## src/rtl/if_fetch_pkg.sv

```systemverilog
// Shared fetch-stage constants, state encoding and the F/D register layout.
package if_fetch_pkg;

    localparam logic [31:0] RESET_PC_DEF = 32'h0000_3000;
    localparam logic [31:0] IM_BASE_DEF  = 32'h0000_3000;
    localparam int          IM_WORDS_DEF = 4096;
    localparam logic [4:0]  EXC_ADEL     = 5'd4;

    typedef enum logic {
        FETCH = 1'b0,
        HOLD  = 1'b1
    } fetch_state_e;

    typedef struct packed {
        logic [31:0] instr;
        logic [31:0] pc;
        logic [31:0] pc4;
        logic        valid;
    } fd_reg_t;

endpackage

```

## src/rtl/if_addr_check.sv

```systemverilog
// Combinational AdEL detector: misaligned PC or PC outside the IM window.
module if_addr_check
    import if_fetch_pkg::*;
#(
    parameter logic [31:0] IM_BASE  = IM_BASE_DEF,
    parameter int          IM_WORDS = IM_WORDS_DEF
) (
    input  logic [31:0] i_pc,
    output logic        o_fault
);

    // 33-bit bound so a window ending at the top of the address space cannot wrap
    localparam logic [32:0] LAST = {1'b0, IM_BASE} + 33'(IM_WORDS) * 33'd4 - 33'd4;

    assign o_fault = (i_pc[1:0] != 2'b00) | (i_pc < IM_BASE) | ({1'b0, i_pc} > LAST);

endmodule

```

## src/rtl/if_fetch.sv

```systemverilog
// Instruction fetch stage: fetch PC, IM request/ready handshake, one-word skid
// buffer and F/D register. Optional AdEL checking under IF_ADDR_CHECK_EN.
module if_fetch
    import if_fetch_pkg::*;
#(
    parameter logic [31:0] RESET_PC = RESET_PC_DEF,
    parameter logic [31:0] IM_BASE  = IM_BASE_DEF,
    parameter int          IM_WORDS = IM_WORDS_DEF
) (
    input  logic        clk,
    input  logic        reset_n,
    input  logic        stall,
    input  logic        flush,
    input  logic [31:0] npc,
    output logic [31:0] pc,
    output logic        im_req,
    output logic [31:0] im_addr,
    input  logic        im_ready,
    input  logic [31:0] im_rdata,
    output logic [31:0] d_instr,
    output logic [31:0] d_pc,
    output logic [31:0] d_pc4,
    output logic        d_valid
`ifdef IF_ADDR_CHECK_EN
   ,output logic [4:0]  d_exc
`endif
);

    fetch_state_e r_state;
    logic         r_run;
    logic [31:0]  r_pc;
    logic [31:0]  r_buf;
    fd_reg_t      r_fd;
    logic         w_fault;
    logic         w_fetch;
    logic [31:0]  w_pc4;

    if (IM_BASE[1:0] != 2'b00 || IM_WORDS < 1) begin : g_bad_cfg
        $error("if_fetch: IM_BASE must be word aligned and IM_WORDS positive");
    end

    // r_run keeps im_req low until the first edge after reset is released
    assign w_fetch = r_run & (r_state == FETCH);
    assign w_pc4   = r_pc + 32'd4;
    assign im_req  = w_fetch & ~w_fault;
    assign im_addr = r_pc;
    assign pc      = r_pc;
    assign d_instr = r_fd.instr;
    assign d_pc    = r_fd.pc;
    assign d_pc4   = r_fd.pc4;
    assign d_valid = r_fd.valid;

`ifdef IF_ADDR_CHECK_EN
    logic [4:0] r_exc;

    if_addr_check #(
        .IM_BASE  (IM_BASE),
        .IM_WORDS (IM_WORDS)
    ) u_addr_check (
        .i_pc    (r_pc),
        .o_fault (w_fault)
    );

    assign d_exc = r_exc;
`else
    assign w_fault = 1'b0;
`endif

    always_ff @(posedge clk or negedge reset_n) begin
        if (!reset_n) begin
            r_state <= FETCH;
            r_run   <= 1'b0;
            r_pc    <= RESET_PC;
            r_buf   <= '0;
            r_fd    <= '0;
`ifdef IF_ADDR_CHECK_EN
            r_exc   <= '0;
`endif
        end else begin
            r_run <= 1'b1;
            if (flush) begin
                // Redirect wins: the outstanding request and any buffered word are dropped
                r_fd.instr <= '0;
                r_fd.valid <= 1'b0;
                r_pc       <= npc;
                r_buf      <= '0;
                r_state    <= FETCH;
`ifdef IF_ADDR_CHECK_EN
                r_exc      <= '0;
`endif
            end else if (r_state == HOLD) begin
                if (!stall) begin
                    r_fd    <= '{instr: r_buf, pc: r_pc, pc4: w_pc4, valid: 1'b1};
                    r_pc    <= npc;
                    r_state <= FETCH;
`ifdef IF_ADDR_CHECK_EN
                    r_exc   <= '0;
`endif
                end
            end else if (r_run) begin
                if (w_fault) begin
                    if (!stall) begin
                        r_fd  <= '{instr: 32'd0, pc: r_pc, pc4: w_pc4, valid: 1'b1};
                        r_pc  <= npc;
`ifdef IF_ADDR_CHECK_EN
                        r_exc <= EXC_ADEL;
`endif
                    end
                end else if (im_ready && !stall) begin
                    r_fd  <= '{instr: im_rdata, pc: r_pc, pc4: w_pc4, valid: 1'b1};
                    r_pc  <= npc;
`ifdef IF_ADDR_CHECK_EN
                    r_exc <= '0;
`endif
                end else if (im_ready) begin
                    r_buf   <= im_rdata;
                    r_state <= HOLD;
                end else if (!stall) begin
                    r_fd.instr <= '0;
                    r_fd.valid <= 1'b0;
`ifdef IF_ADDR_CHECK_EN
                    r_exc      <= '0;
`endif
                end
            end
        end
    end

endmodule
```

## config.mk

```make
export PLATFORM = ihp-sg13g2
export DESIGN_NAME = if_fetch
export DESIGN_NICKNAME = d
export VERILOG_FILES = /design/src/rtl/if_fetch_pkg.sv /design/src/rtl/if_addr_check.sv /design/src/rtl/if_fetch.sv
export SDC_FILE = /design/constraint.sdc
export NUM_CORES = 1
export LEC_CHECK = 0
export ABC_AREA = 1
export BUFFER_PORTS_ARGS = -buffer_cell sg13g2_buf_1
export CAP_MARGIN = 20
export CORE_ASPECT_RATIO = 0.6
export CORE_MARGIN = 25
export CORE_UTILIZATION = 47
export CTS_BUF_LIST = sg13g2_buf_16
export CTS_CLUSTER_SIZE = 5
export DETAILED_ROUTE_END_ITERATION = 7
export HOLD_SLACK_MARGIN = 0.08
export PLACE_DENSITY_LB_ADDON = 0.2
export SYNTH_ARGS = -nofsm -noshare
export SYNTH_HDL_FRONTEND = slang
export SYNTH_SLANG_ARGS = --single-unit
```

## constraint.sdc

```tcl
create_clock -name clk -period 2.02 [get_ports clk]
set_clock_uncertainty 0.15 [all_clocks]
set_input_delay 0 -clock clk [delete_from_list [all_inputs] [get_ports clk]]
set_output_delay 0 -clock clk [all_outputs]
set_load 0.05 [all_outputs]
```

==> metrics <==
Layout fillers=1129; number of distinct library cells after synthesis=24; Synth warnings=1; maximum vdd drop=0.0119 V; Area growth syn-to-layout=45.2%; I/O Pins=231; Critical Path AT=2.21 ns; #FFs+latches synth=161; final hold vios=0; RD Place Congestion=0.580; switching share of power=23.3%; HPWL Detailed=24600 µm; FF-to-FF path depth=16; port bufs=230; syn_nets=823; clock sinks=161; max_slew headroom=87.5%; Hold Path Stages=4; unrepaired setup endpoints after global routing=yes; CP max FO=5; Metal2 Use GR=23.7%; critical path launch point type=flip-flop; pin count of the biggest net entering global routing=17; DRC=0; gr usage total=9.32%; Setup violations, final=7; final core utilization=70.0%; CTS clk-pin slew, worst paths=0.02 ns; R2R Path Start=im_addr[4]$_DFFE_PN0P_; CORE AREA=26300 µm²; top cell type's share of synthesized area=62.2%; Flop pwr share=43.6%; WL final=32900 µm; Routed Antenna Nets=0; grt ovf=0; Setup crit end kind=flip-flop; CP startpoint=im_addr[4]$_DFFE_PN0P_; H-Tree Depth=5; Synth area leaders=dfrbpq_1, o21ai_1, nand2_1; maxcap violations=0; Hold Path Origin=npc[19]; die outline height=177 µm; Max Clk Rate=455 MHz; post-DR vias/cell=5.63; Leak=668 nW; most common cell in the synthesized netlist=dfrbpq_1; Vias=6578; Min-Delay Path Class=input pin to flip-flop; worst slew pin tran=0.313 ns; antenna diode count=0; Main synth FF type=dfrbpq_1; Final period util=109%; Clk pwr share=41.8%; setup ws final=-0.177 ns; net switching power=2.65 mW; Metal4 usage=0.303%; internal cell power=8.75 mW; Register Area=7890 µm²; PwrDens=619 nW/µm²; violated checks=fanout limit, setup timing; Tapcells=0; root buf cell=buf_16; largest area contributor in the netlist=dfrbpq_1; global-route wire length before repair=49900 µm; First-pass DRT Iterations=4; sequential fraction of the synthesis area=62.2%; synthesized area per cell=16.8 µm²; crit path kind=flip-flop to flip-flop; max-fanout violation count=1; Inst Count DP=1015; Num CTS Buffers=49; status=finished with violations; GR Util Metal3=14.4%; cell count after synthesis=754; Critical Path RT=2.03 ns; Clock Latency Late Sink=0.28 ns; Cell Area, Synth=12700 µm²; CTS max path bufs=3; routed length per instance=28.1 µm; Row Count=33; NumNets Final=1237; Die W=262 µm; Initial Util=48.2%; initial DRC count=334; min cycle time layout=2.20 ns; layer with the highest usage=Metal2; Logic pwr share=14.6%; top cells by count, synth=dfrbpq_1, nand2_1, o21ai_1, inv_1, buf_1; Multi-input gate area=3700 µm²; vias in the first global route=6958; post-route non-filler standard cell count=1169; antenna violations before repair=0; die area=46500 µm²; Final Slew Violations=0; CTS tree=built; fraction of layout cells with a size suffix above 1=7.27%
-- sequential cells by signal, indices dropped and copies added (netlist names) --
signal,flops
im_addr,32
d_valid,1
r_state,1
r_run,1
d_pc,32
d_pc4,30
d_instr,32
r_buf,32
-- metrics by stage --
step                hold slack, ns  cell area (µm²)  setup slack [ns]  TNS (ns)  power, mW
floorplan                  -0.0778            12700            -0.274     -1.54       6.06
global placement          -0.00716            14600           -0.0484    -0.153       6.55
detailed placement        -0.00940            14600            -0.158    -0.805       6.56
CTS                         0.0807            18500            -0.127    -0.611       11.4
global route                0.0804            18400            -0.353     -2.45       11.7
finish                       0.106            18400            -0.177    -0.939       11.4
-- cell families (layout without fill, tap and decap cells) --
| logic type | count (synthesis) | count (layout) | synth area share (%) |
|---|---|---|---|
| flip-flops | 161 | 161 | 62.2 |
| buffers and inverters | 169 | 584 | 8.68 |
| AND/OR/NAND/NOR | 220 | 220 | 13.6 |
| other | 1 | 1 | 0.0572 |
| AO/OA/AOI/OAI | 197 | 197 | 14.8 |
| XOR/XNOR | 6 | 6 | 0.686 |
-- power by group through the flow --
| stage | logic, mW | registers [mW] | clock network, mW |
|---|---|---|---|
| after floorplan | 0.467 | 5.59 | 0 |
| after global placement | 1.56 | 4.99 | 0 |
| after detailed placement | 1.56 | 5.00 | 0 |
| after CTS | 1.68 | 4.97 | 4.79 |
| after global routing | 1.78 | 5.01 | 4.93 |
| final | 1.66 | 4.97 | 4.76 |
-- layout by cell type (no fill, tap or decap) --
master         instances
a21oi_1               42
inv_1                 87
nor3_2                 5
nor3_1                 7
nand2b_1               1
buf_2                 13
buf_8                  3
dfrbpq_1             157
dlygate4sd3_1         87
buf_1                338
tiehi                  1
inv_8                  1
buf_16                49
dfrbpq_2               4
inv_2                  5
nor4_1                 2
inv_4                  1
nor2_1                56
nand4_1                5
a22oi_1               32
nand3b_1               1
nand3_1               16
xnor2_1                6
a21o_1                11
nand2_2                2
nand2_1              123
o21ai_1              112
nor2_2                 2
-- cell type report --
class | instances | share of cell area, %
Clock inverter | 3 | 0.0886
Clock buffer | 49 | 12.1
Multi-Input combinational cell | 423 | 20.1
Timing Repair Buffer | 441 | 22.0
Sequential cell | 161 | 42.8
Tie cell | 1 | 0.0394
Inverter | 91 | 2.84
-- routing by layer --
layer	vias up	part of all wire (%)	routed length (µm)
Metal1	3388	-	-
Metal2	3048	55	18000
Metal3	142	43	14100
Metal4	0	2.5	819
Metal5	-	0	0
-- worst max-delay path, cell delays in order, from the launching register on --
cell,delay [ns]
dfrbpq_2,0.21
inv_8,0.03
nor3_2,0.11
nand4_1,0.18
nor3_2,0.13
nand4_1,0.14
buf_2,0.12
nor3_2,0.08
nand4_1,0.12
buf_2,0.12
nor3_2,0.10
nand3_1,0.13
nor3_2,0.11
buf_8,0.11
nand3_1,0.10
nand3_1,0.08
nand2_1,0.05
-- final timing paths --
kind / endpoint / slack, ns
min in group asynchronous: im_addr[4]$_DFFE_PN0P_ / 0.40
max in group asynchronous: im_addr[16]$_DFFE_PN0P_ / 0.78
hold reg to reg: d_instr[12]$_DFFE_PN0P_ / 0.13
setup / recovery: d_pc4[30]$_DFFE_PN0P_ / -0.18
hold / removal: im_addr[19]$_DFFE_PN0P_ / 0.11
setup reg to reg: d_pc4[30]$_DFFE_PN0P_ / -0.18
-- what timing repair did --
item / in CTS / in global routing
pin swaps: 4 / 1
hold buffers: 87 / 0
endpoints found under the setup margin: 7 / 14
setup buffers: 20 / 4
hold endpoints to repair: 103 / 0
resized for setup: 3 / 3
Power figures use the tool's default switching activity.
